<file path="config.mk">
export PLATFORM = asap7
export DESIGN_NAME = btn_pulse_gen
export DESIGN_NICKNAME = d
export VERILOG_FILES = /design/src/rtl/btn_pulse_gen.sv
export SDC_FILE = /design/constraint.sdc
export NUM_CORES = 1
export LEC_CHECK = 0
export ABC_CLOCK_PERIOD_IN_PS = 605
export BUFFER_PORTS_ARGS = -buffer_cell BUFx2_ASAP7_75t_R
export CORE_MARGIN = 1
export CORE_UTILIZATION = 61
export CORNER = WC
export DETAILED_ROUTE_END_ITERATION = 16
export PLACE_DENSITY = 0.83
export SYNTH_ARGS = -nofsm -noshare
export SYNTH_HDL_FRONTEND = slang
export SYNTH_SLANG_ARGS = --single-unit
</file>
<file path="constraint.sdc">
# times in ps, capacitances in fF
create_clock -name clk -period 605 [get_ports clk]
set_clock_uncertainty 15 [all_clocks]
set_input_delay 60.5 -clock clk [delete_from_list [all_inputs] [get_ports clk]]
set_output_delay 60.5 -clock clk [all_outputs]
set_load 2 [all_outputs]
</file>
<file path="src/rtl/btn_pulse_gen.sv">
// btn_pulse_gen: per-channel 2-flop synchronizer, debounce FSM and
// registered level / one-cycle rise / fall pulse outputs.
module btn_pulse_gen #(
  parameter int unsigned N_CH            = 2,
  parameter int unsigned DEBOUNCE_CYCLES = 4
) (
  input  logic            clk,
  input  logic            rstn,
  input  logic [N_CH-1:0] btn_in,
  output logic [N_CH-1:0] level_out,
  output logic [N_CH-1:0] rise_pulse,
  output logic [N_CH-1:0] fall_pulse
);

  localparam int unsigned CNT_W = $clog2(DEBOUNCE_CYCLES + 1);
  // A single stable sample is enough: skip the arm states entirely.
  localparam bit          SINGLE = (DEBOUNCE_CYCLES == 1);
  localparam logic [CNT_W-1:0] CNT_LAST = CNT_W'(DEBOUNCE_CYCLES - 1);

  // Reject illegal parameterisations at elaboration.
  if (DEBOUNCE_CYCLES < 1) begin : g_bad_debounce
    $error("btn_pulse_gen: DEBOUNCE_CYCLES must be >= 1");
  end
  if (N_CH < 1) begin : g_bad_nch
    $error("btn_pulse_gen: N_CH must be >= 1");
  end

  typedef enum logic [1:0] {
    IDLE_LO = 2'd0,
    ARM_HI  = 2'd1,
    IDLE_HI = 2'd2,
    ARM_LO  = 2'd3
  } state_t;

  logic [N_CH-1:0] r_s1;
  logic [N_CH-1:0] r_s;

  // Two-flop synchronizer; only r_s is used downstream.
  always_ff @(posedge clk) begin
    if (!rstn) begin
      r_s1 <= '0;
      r_s  <= '0;
    end else begin
      r_s1 <= btn_in;
      r_s  <= r_s1;
    end
  end

  for (genvar g = 0; g < int'(N_CH); g++) begin : g_ch
    state_t           r_state;
    state_t           w_state_nxt;
    logic [CNT_W-1:0] r_cnt;
    logic [CNT_W-1:0] w_cnt_nxt;
    logic             r_level;
    logic             r_rise;
    logic             r_fall;
    logic             w_level_nxt;
    logic             w_rise_nxt;
    logic             w_fall_nxt;
    logic             w_s;

    assign w_s = r_s[g];

    // State, counter and registered outputs; reset aborts any pending acceptance.
    always_ff @(posedge clk) begin
      if (!rstn) begin
        r_state <= IDLE_LO;
        r_cnt   <= '0;
        r_level <= 1'b0;
        r_rise  <= 1'b0;
        r_fall  <= 1'b0;
      end else begin
        r_state <= w_state_nxt;
        r_cnt   <= w_cnt_nxt;
        r_level <= w_level_nxt;
        r_rise  <= w_rise_nxt;
        r_fall  <= w_fall_nxt;
      end
    end

    // Next-state: arm on a level change, confirm after DEBOUNCE_CYCLES samples.
    always_comb begin
      w_state_nxt = r_state;
      case (r_state)
        IDLE_LO: if (w_s)  w_state_nxt = SINGLE ? IDLE_HI : ARM_HI;
        ARM_HI: begin
          if (!w_s)                 w_state_nxt = IDLE_LO;
          else if (r_cnt == CNT_LAST) w_state_nxt = IDLE_HI;
        end
        IDLE_HI: if (!w_s) w_state_nxt = SINGLE ? IDLE_LO : ARM_LO;
        ARM_LO: begin
          if (w_s)                  w_state_nxt = IDLE_HI;
          else if (r_cnt == CNT_LAST) w_state_nxt = IDLE_LO;
        end
        default: w_state_nxt = IDLE_LO;
      endcase
    end

    // Next counter / level / pulse values; counter is cleared on abort or accept.
    always_comb begin
      w_cnt_nxt   = r_cnt;
      w_level_nxt = r_level;
      w_rise_nxt  = 1'b0;
      w_fall_nxt  = 1'b0;
      case (r_state)
        IDLE_LO: begin
          if (w_s) begin
            if (SINGLE) begin
              w_cnt_nxt   = '0;
              w_level_nxt = 1'b1;
              w_rise_nxt  = 1'b1;
            end else begin
              w_cnt_nxt = CNT_W'(1);
            end
          end
        end
        ARM_HI: begin
          if (!w_s) begin
            w_cnt_nxt = '0;
          end else if (r_cnt == CNT_LAST) begin
            w_cnt_nxt   = '0;
            w_level_nxt = 1'b1;
            w_rise_nxt  = 1'b1;
          end else begin
            w_cnt_nxt = r_cnt + CNT_W'(1);
          end
        end
        IDLE_HI: begin
          if (!w_s) begin
            if (SINGLE) begin
              w_cnt_nxt   = '0;
              w_level_nxt = 1'b0;
              w_fall_nxt  = 1'b1;
            end else begin
              w_cnt_nxt = CNT_W'(1);
            end
          end
        end
        ARM_LO: begin
          if (w_s) begin
            w_cnt_nxt = '0;
          end else if (r_cnt == CNT_LAST) begin
            w_cnt_nxt   = '0;
            w_level_nxt = 1'b0;
            w_fall_nxt  = 1'b1;
          end else begin
            w_cnt_nxt = r_cnt + CNT_W'(1);
          end
        end
        default: begin
          w_cnt_nxt   = '0;
          w_level_nxt = 1'b0;
        end
      endcase
    end

    assign level_out[g]  = r_level;
    assign rise_pulse[g] = r_rise;
    assign fall_pulse[g] = r_fall;
  end

endmodule

</file>
==> impl_metrics.yaml, run 1 <==
die:
  rows: 16
  die_y_um: 6.66
  fp.coreArea_um2: 19.8
  die_area_um2: 44.3
  initial_core_util_pct: 66.7
  dieWidth_um: 6.66
  ioPinCount: 10
final_layout:
  areaGrowthSynthToFinish_pct: 6.73
  stdcell_count: 135
  layout_common_cells: "DFFHQNx1, INVx1, BUFx2, AND2x2, OA211x2"
  fillers: 103
  diodes: 0
  drive_above_1_share_pct: 39.8
  fin_util_pct: 71.2
  nNetsFinal: 108
  stdcell_area_um2: 14.1
  final_common_cell: "DFFHQNx1"
critical_path:
  worstRegToRegCells: 3
  crit_path_start_kind: "register"
  crit_required_ps: 643
  rrSetupSlack_ps: 302
  r2r-end: "g_ch[1].r_cnt[1]$_SDFFE_PN0P_"
  worstPathMaxFanout: 6
  arrival_ps: 341
  worstSetupPathType: "reg2reg"
  reg2reg_from: "g_ch[1].r_state[1]$_SDFFE_PN0P_"
  end_kind: "register"
placed_design:
  place_area_um2: 13.6
  place_ws_ps: 302
  gp_congestion: 0.477
  place_inst: 129
  place_hpwl_um: 120
  numPortBuffers: 9
clocking:
  clk_pin_slew_ps: 53
  cts_buffer_depth: 2
  clock-root-buffer: "BUFx2"
  cts_buffers: 3
  cts_sinks: 20
  htree_levels: 1
  worstSkewPairLatency_ps: 69
  cts_tree: "done"
power:
  power_density_nw_per_um2: 3560
  ir_drop_v: 0.00145
  power_mw: 0.0503
  cellLeakagePower_nw: 174
synth:
  synthCells: 101
  ys_ff_latch: 20
  yosys_warnings: 1
  avgSynthCellArea_um2: 0.131
  syn_area_um2: 13.2
  syn-num-nets: 105
  ys_types: 20
  yosysSeqAreaShare_pct: 44.1
routing:
  m3_length_um: 73
  drc: 0
  wl_per_cell_um: 1.20
  dr_wl_m4_um: 19
  first_pass_iters: 2
  vias: 790
  routed.top_layer: "M5"
  wl_m2_um: 67
  vias_per_cell: 5.85
  drtIter0Drc: 25
  postRouteAntennaNets: 0
  wirelength_um: 162
min_path:
  hold_depth: 3
  hold_path_class: "in2reg"
  hold_path_startpoint: "btn_in[0]"
  min_to: "r_s1[0]$_SDFF_PN0_"
run_status:
  outcome: "finished clean"
global_route:
  grt_pass1_wl_um: 274
  gr-usage-all-layers_pct: 4.78
  grt_pass1_vias: 705
  grt_max_degree: 20
  grt_remaining_overflow: 0
timing:
  relSlewSlack_pct: 71.8
  drv_slew: 0
  period_needed_ps: 303
  setup_viol: 0
  hold_viol: 0
  period_share_pct: 50.1
  tightest_slew_ps: 90.2
  worst_slack_ps: 302
  fmax_mhz: 3300
  fin_tns_setup_ps: 0
  rsz0062_at_grt: "false"
  hold-worst-slack_ps: 23.3
flow_run:
  max_cap_viol_count: 0
[cell type report]
type,instances,area (µm²),area share (%)
Sequential cell,20,5.83,41.3
Tap cell,32,0.933,6.61
Multi-Input combinational cell,51,5.47,38.7
Clock buffer,4,0.335,2.38
Inverter,17,0.744,5.27
Timing Repair Buffer,11,0.802,5.68
[state kept, by name (all words and copies together), names as in the netlist]
name	cells
g_ch.r_level	2
r_s1	2
g_ch.r_rise	2
g_ch.r_state	4
g_ch.r_cnt	6
g_ch.r_fall	2
r_s	2
[metal layers]
metal  vias up  track usage, %
M1         330               -
M2         411            10.5
M3          44            9.14
M4           5            2.43
M5           0            1.49
M6           0               0
M7           -               0
[Yosys cell counts]
master,count,area share (%)
DFFHQNx1,20,44
INVx1,17,5.6
AND2x2,10,6.6
BUFx2,9,5.0
OA211x2,9,7.9
AND3x1,5,3.3
AND4x1,4,3.1
NOR2x1,4,2.6
OR4x1,4,3.1
BUFx6f,3,3.3
XNOR2x2,3,3.6
AO221x1,2,2.2
NAND2x1,2,1.3
OR3x1,2,1.3
XOR2x2,2,2.4
AND4x2,1,0.88
AND5x1,1,0.88
AOI211x1,1,1.3
BUFx3,1,0.66
OR2x2,1,0.66
[power by group]
group | internal (mW) | switching, mW | total, mW | leakage, nW
logic | 0.00151 | 0.00124 | 0.00286 | 118
clock network | 0.00633 | 0.00929 | 0.0156 | 4.71
registers | 0.0311 | 0.000634 | 0.0318 | 51.7
[worst max-delay path: stages, from the launching register on]
cell and delay [ps]:
DFFHQNx1 117, XNOR2x2 73, OR4x1 61, NAND2x1 21
[worst max-delay path by stage]
stage / to / from / cells after the start
CTS: g_ch[1].r_cnt[1]$_SDFFE_PN0P_ / r_s[1]$_SDFF_PN0_ / 3
finish: g_ch[1].r_cnt[1]$_SDFFE_PN0P_ / g_ch[1].r_state[1]$_SDFFE_PN0P_ / 3
global route: g_ch[1].r_cnt[1]$_SDFFE_PN0P_ / r_s[1]$_SDFF_PN0_ / 3
global placement: g_ch[1].r_cnt[1]$_SDFFE_PN0P_ / g_ch[1].r_state[1]$_SDFFE_PN0P_ / 3
detailed placement: g_ch[1].r_cnt[1]$_SDFFE_PN0P_ / rstn / 4
floorplan: g_ch[0].r_cnt[2]$_SDFFE_PN0P_ / g_ch[0].r_state[1]$_SDFFE_PN0P_ / 4
[kinds of logic (layout without fill, tap and decap cells)]
| logic type | Yosys count | in the layout | share of synthesized area (%) |
|---|---|---|---|
| simple gates | 34 | 34 | 23.8 |
| buf+inv | 30 | 32 | 14.6 |
| flops | 20 | 20 | 44.1 |
| compound gates | 12 | 12 | 11.5 |
| xor+xnor | 5 | 5 | 6.06 |
[repair_timing]
item                                   in CTS  in global routing
endpoints found under the hold margin       2                  0
hold buffers                                2                  0
setup endpoints to repair                   0                  0
setup buffers                               0                  0
gates resized for setup                     0                  0
Note: power is estimated with default switching activity, not from simulation.
==> inputs of run 2 (changes only) <==
==> config.mk (replaced) <==
export PLATFORM = asap7
export DESIGN_NAME = btn_pulse_gen
export DESIGN_NICKNAME = d
export VERILOG_FILES = /design/src/rtl/btn_pulse_gen.sv
export SDC_FILE = /design/constraint.sdc
export NUM_CORES = 1
export LEC_CHECK = 0
export ABC_CLOCK_PERIOD_IN_PS = 310
export BUFFER_PORTS_ARGS = -buffer_cell BUFx2_ASAP7_75t_R
export CORE_MARGIN = 1
export CORE_UTILIZATION = 57
export CORNER = WC
export DETAILED_ROUTE_END_ITERATION = 16
export PLACE_DENSITY = 0.79
export SYNTH_ARGS = -nofsm -noshare
export SYNTH_HDL_FRONTEND = slang
export SYNTH_SLANG_ARGS = --single-unit
==> constraint.sdc (replaced) <==
# times in ps, capacitances in fF
create_clock -name clk -period 310 [get_ports clk]
set_clock_uncertainty 15 [all_clocks]
set_input_delay 31 -clock clk [delete_from_list [all_inputs] [get_ports clk]]
set_output_delay 31 -clock clk [all_outputs]
set_load 2 [all_outputs]
==> run 2 against run 1 <==
Compared with the run above: combinational power increased by 130%; register-to-register slack worse by 290 ps; cell area grew 5.1%; non-clock buffer count grew 9; first-iteration DRC count shrank 64%; clock power rose by 96%; critical path type unchanged.
==> impl_metrics.yaml, run 2 (same netlist as run 1, synthesis figures left out) <==
routing:
  m3_length_um: 79
  wirelength_um: 171
  vias: 806
  drtIter0Drc: 9
  wl_per_cell_um: 1.17
  vias_per_cell: 5.52
  first_pass_iters: 3
  drc: 0
  dr_wl_m4_um: 18
  postRouteAntennaNets: 0
  wl_m2_um: 68
final_layout:
  drive_above_1_share_pct: 44.6
  final_common_cell: "BUFx2"
  stdcell_count: 146
  nNetsFinal: 117
  fillers: 128
  largest_reg_flops: 6
  layout_common_cells: "BUFx2, DFFHQNx1, INVx1, AND2x2, OA211x2"
  largestRegisters: "g_ch.r_cnt: 6 flops, g_ch.r_state: 4 flops"
  diodes: 0
  stdcell_area_um2: 14.8
  areaGrowthSynthToFinish_pct: 12.1
  largest_register: "g_ch.r_cnt"
critical_path:
  crit_path_start_kind: "register"
  cp_cell_sequence: "XNOR2x2 > OR4x1 > NAND2x1"
  r2r-end: "g_ch[1].r_cnt[1]$_SDFFE_PN0P_"
  max_stage_delay_ps: 117
  end_kind: "register"
  reg2reg_from: "g_ch[1].r_cnt[0]$_SDFFE_PN0P_"
  arrival_ps: 339
  crit_required_ps: 350
  worstRegToRegCells: 3
  rrSetupSlack_ps: 11
  slowest_stage: "DFFHQNx1"
  worstPathMaxFanout: 6
  worstSetupPathType: "reg2reg"
global_route:
  grt_remaining_overflow: 0
  grt_pass1_wl_um: 283
  grt_max_degree: 20
  grt_pass1_vias: 733
  gr-usage-all-layers_pct: 5.18
die:
  ioPinCount: 10
  die_y_um: 6.82
  dieWidth_um: 6.82
  initial_core_util_pct: 60.6
  fp.coreArea_um2: 21.8
  die_area_um2: 46.5
  rows: 17
clocking:
  cts_buffer_depth: 2
  clk_pin_slew_ps: 53
  htree_levels: 1
  cts_tree: "done"
  cts_buffers: 3
  cts_sinks: 20
  worstSkewPairLatency_ps: 70
  clock-root-buffer: "BUFx2"
timing:
  hold_viol: 0
  relSlewSlack_pct: 72.6
  setup_viol: 0
  rsz0062_at_grt: "false"
  hold-worst-slack_ps: 19.1
  period_needed_ps: 299
  tightest_slew_ps: 87.8
  drv_slew: 0
  fin_tns_setup_ps: 0
  fmax_mhz: 3340
  period_share_pct: 96.5
power:
  power_mw: 0.0989
  cellLeakagePower_nw: 185
  ir_drop_v: 0.00259
  switching_power_mw: 0.0220
  p_int_mw: 0.0767
  power_density_nw_per_um2: 6670
  clkPwrFrac_pct: 30.9
  seqPwrFrac_pct: 62.5
  swShare_pct: 22.3
  p_comb_share_pct: 6.6
run_status:
  outcome: "finished clean"
min_path:
  min_to: "r_s1[1]$_SDFF_PN0_"
  hold_depth: 4
  hold_path_class: "in2reg"
  hold_path_startpoint: "btn_in[1]"
placed_design:
  numPortBuffers: 9
  place_hpwl_um: 127
  place_inst: 137
  place_area_um2: 14.1
  gp_congestion: 0.490
flow_run:
  max_cap_viol_count: 0
## run 2: critical path, delay by kind of cell (launching register included)
family        cells  cell delay, ps
xor+xnor          1              68
flops             1             117
simple gates      2              84
## run 2: metrics by stage
stage                     utilization (%)  worst slack (ps)
after global routing                 68.0              3.00
after floorplan                         -              4.59
after global placement               64.8              18.3
after detailed placement             64.8              13.0
final                                68.0              10.8
after CTS                            68.0              10.3
## run 2: final cells by class
| cell class | instances | area [µm²] | area share [%] |
|---|---|---|---|
| multi-input combinational | 51 | 5.47 | 36.9 |
| clock buffer | 4 | 0.335 | 2.26 |
| tap | 34 | 0.991 | 6.69 |
| inverter | 17 | 0.744 | 5.01 |
| timing repair buffer | 20 | 1.46 | 9.83 |
| sequential | 20 | 5.83 | 39.3 |
## run 2: what timing repair did
item	in CTS	in global routing
hold buffers	5	0
resized for setup	0	0
hold endpoints to repair	4	0
setup buffers	0	0
## run 2: power groups by stage
stage	clock, mW	combinational, mW	sequential, mW
2_1_floorplan	0	0.00495	0.0644
3_3_place_gp	0	0.00563	0.0643
3_5_place_dp	0	0.00570	0.0644
4_1_cts	0.0313	0.00654	0.0618
5_1_grt	0.0330	0.00685	0.0619
6_report	0.0306	0.00654	0.0618
## run 2: worst max-delay path by stage
stage          depth (start not counted)                             from                             to  slack (ps)
2_1_floorplan                          4  g_ch[0].r_state[1]$_SDFFE_PN0P_  g_ch[0].r_cnt[2]$_SDFFE_PN0P_           5
3_3_place_gp                           3    g_ch[1].r_cnt[0]$_SDFFE_PN0P_  g_ch[1].r_cnt[1]$_SDFFE_PN0P_          18
3_5_place_dp                           3    g_ch[1].r_cnt[0]$_SDFFE_PN0P_  g_ch[1].r_cnt[1]$_SDFFE_PN0P_          13
4_1_cts                                3    g_ch[1].r_cnt[0]$_SDFFE_PN0P_  g_ch[1].r_cnt[1]$_SDFFE_PN0P_          10
5_1_grt                                3    g_ch[1].r_cnt[0]$_SDFFE_PN0P_  g_ch[1].r_cnt[1]$_SDFFE_PN0P_           3
6_report                               3    g_ch[1].r_cnt[0]$_SDFFE_PN0P_  g_ch[1].r_cnt[1]$_SDFFE_PN0P_          11
## run 2: routing by layer
layer / global-route usage, % / share of wire, %
M6: 0 / 0
M4: 2.76 / 11
M5: 2.93 / 2.9
M7: 0 / 0
M3: 9.82 / 46
M2: 10.2 / 40
==> inputs of run 3 (changes only) <==
==> config.mk (replaced) <==
export PLATFORM = asap7
export DESIGN_NAME = btn_pulse_gen
export DESIGN_NICKNAME = d
export VERILOG_FILES = /design/src/rtl/btn_pulse_gen.sv
export SDC_FILE = /design/constraint.sdc
export NUM_CORES = 1
export LEC_CHECK = 0
export ABC_CLOCK_PERIOD_IN_PS = 310
export CORE_MARGIN = 3
export CORE_UTILIZATION = 60
export CORNER = WC
export DETAILED_ROUTE_END_ITERATION = 16
export DONT_BUFFER_PORTS = 1
export PLACE_DENSITY = 0.78
export SYNTH_ARGS = -nofsm -noshare
export SYNTH_HDL_FRONTEND = slang
export SYNTH_SLANG_ARGS = --single-unit
==> run 3 against run 2 <==
Compared with the run above: maximum frequency hardly changed; power down 6.5%; register-to-register slack barely moved; die area grew 150%; global-route usage shrank 3.1 points.
==> impl_metrics.yaml, run 3 (same netlist as run 1, synthesis figures left out) <==
timing:
  hold_viol: 0
  period_needed_ps: 299
  tightest_slew_ps: 86.4
  period_share_pct: 96.5
  rsz0062_at_grt: "false"
  drv_slew: 0
  worst_slack_ps: 10.9
  relSlewSlack_pct: 73.0
  fin_tns_setup_ps: 0
  fmax_mhz: 3340
  setup_viol: 0
final_layout:
  largestRegisters: "g_ch.r_cnt: 6 flops, g_ch.r_state: 4 flops"
  multiInputGateArea_um2: 5.47
  layout_common_cells: "DFFHQNx1, INVx1, BUFx2, AND2x2, OA211x2"
  register_area_um2: 5.83
  areaGrowthSynthToFinish_pct: 7.50
  largest_reg_flops: 6
  fillers: 114
  nNetsFinal: 111
  largest_register: "g_ch.r_cnt"
  drive_above_1_share_pct: 41.0
  stdcell_area_um2: 14.2
  final_common_cell: "DFFHQNx1"
  diodes: 0
power:
  cellLeakagePower_nw: 172
  power_density_nw_per_um2: 6500
  ir_drop_v: 0.00246
die:
  initial_core_util_pct: 65.9
  fp.coreArea_um2: 20.1
  rows: 16
  ioPinCount: 10
  die_y_um: 10.7
  dieWidth_um: 10.7
  die_area_um2: 114
critical_path:
  path_buf_inv: 0
  reg2reg_from: "g_ch[1].r_cnt[0]$_SDFFE_PN0P_"
  end_kind: "register"
  critPathTopFamily: "flip-flops"
  max_stage_delay_ps: 117
  crit_required_ps: 346
  worstPathMaxFanout: 6
  worstSetupPathType: "reg2reg"
  slowest_stage: "DFFHQNx1"
  crit_path_start_kind: "register"
  crit_start: "g_ch[1].r_cnt[0]$_SDFFE_PN0P_"
  arrival_ps: 335
  cp_cell_sequence: "XNOR2x2 > OR4x1 > NAND2x1"
clocking:
  cts_buffers: 3
  clk_pin_slew_ps: 49
  cts_buffer_depth: 2
  worstSkewPairLatency_ps: 66
  clock-root-buffer: "BUFx2"
  htree_levels: 1
  cts_sinks: 20
  cts_tree: "done"
  cts_resized: 0
run_status:
  outcome: "finished clean"
global_route:
  grt_max_degree: 18
  grt_remaining_overflow: 0
  grt_pass1_wl_um: 308
  grt_pass1_vias: 749
  gr-usage-all-layers_pct: 2.09
placed_design:
  gp_congestion: 0.445
  place_ws_ps: 13.9
  place_hpwl_um: 146
  place_area_um2: 13.3
  numPortBuffers: 0
routing:
  postRouteAntennaNets: 0
  drtIter0Drc: 10
  vias_per_cell: 5.56
  wirelength_um: 191
  drc: 0
  first_pass_iters: 4
  wl_per_cell_um: 1.39
  vias: 762
flow_run:
  max_cap_viol_count: 0
min_path:
  hold_path_startpoint: "rstn"
  hold_path_class: "in2reg"
-- run 3: worst register-to-register path, delay by kind of cell, from the launching register on --
family,cells,stage delay (ps)
and+or+nand+nor,2,82
xor gates and xnor gates,1,70
DFF,1,117
-- run 3: per-layer routing --
layer / GRT usage (%) / wire length (µm) / vias to the layer above
M1: - / - / 335
M2: 4.66 / 86 / 401
M3: 3.49 / 82 / 24
M4: 1.39 / 20 / 2
M5: 0.755 / 1 / 0
M6: 0 / 0 / 0
M7: 0 / 0 / -
-- run 3: cell type report --
class,count,share of cell area [%]
clock buffers,3,1.54
well taps,32,6.56
multi-input cells,51,38.5
inverters,17,5.23
repair buffers,14,7.18
flip-flops and latches,20,41.0
-- run 3: path summary, 6_finish.rpt --
kind	slack [ps]	cells past startpoint	to
worst max register to register	11	3	g_ch[1].r_cnt[1]$_SDFFE_PN0P_
worst min register to register	54	1	r_s[0]$_SDFF_PN0_
worst min-delay path	3	2	g_ch[0].r_level$_SDFFE_PN0P_
worst max-delay path	11	3	g_ch[1].r_cnt[1]$_SDFFE_PN0P_
-- run 3: metrics by stage --
step	power [mW]	cells	hold slack (ps)	utilization, %
finish	0.0924	137	2.54	70.9
global route	0.0945	137	0.776	70.9
CTS	0.0928	137	1.14	70.9
detailed placement	0.0687	125	22.7	66.5
global placement	0.0686	125	22.0	66.5
floorplan	0.0694	101	25.6	-
-- run 3: what timing repair did --
action,in CTS,in global routing
endpoints found under the hold margin,20,0
hold buffers,9,0
setup endpoints to repair,0,0
setup buffers,0,0
-- run 3: report_power, final --
group,switching [mW],leakage (nW),internal (mW),total [mW]
clock,0.0163,2.83,0.00785,0.0242
sequential,0.00105,51.7,0.0607,0.0618
combinational,0.00276,117,0.00355,0.00643
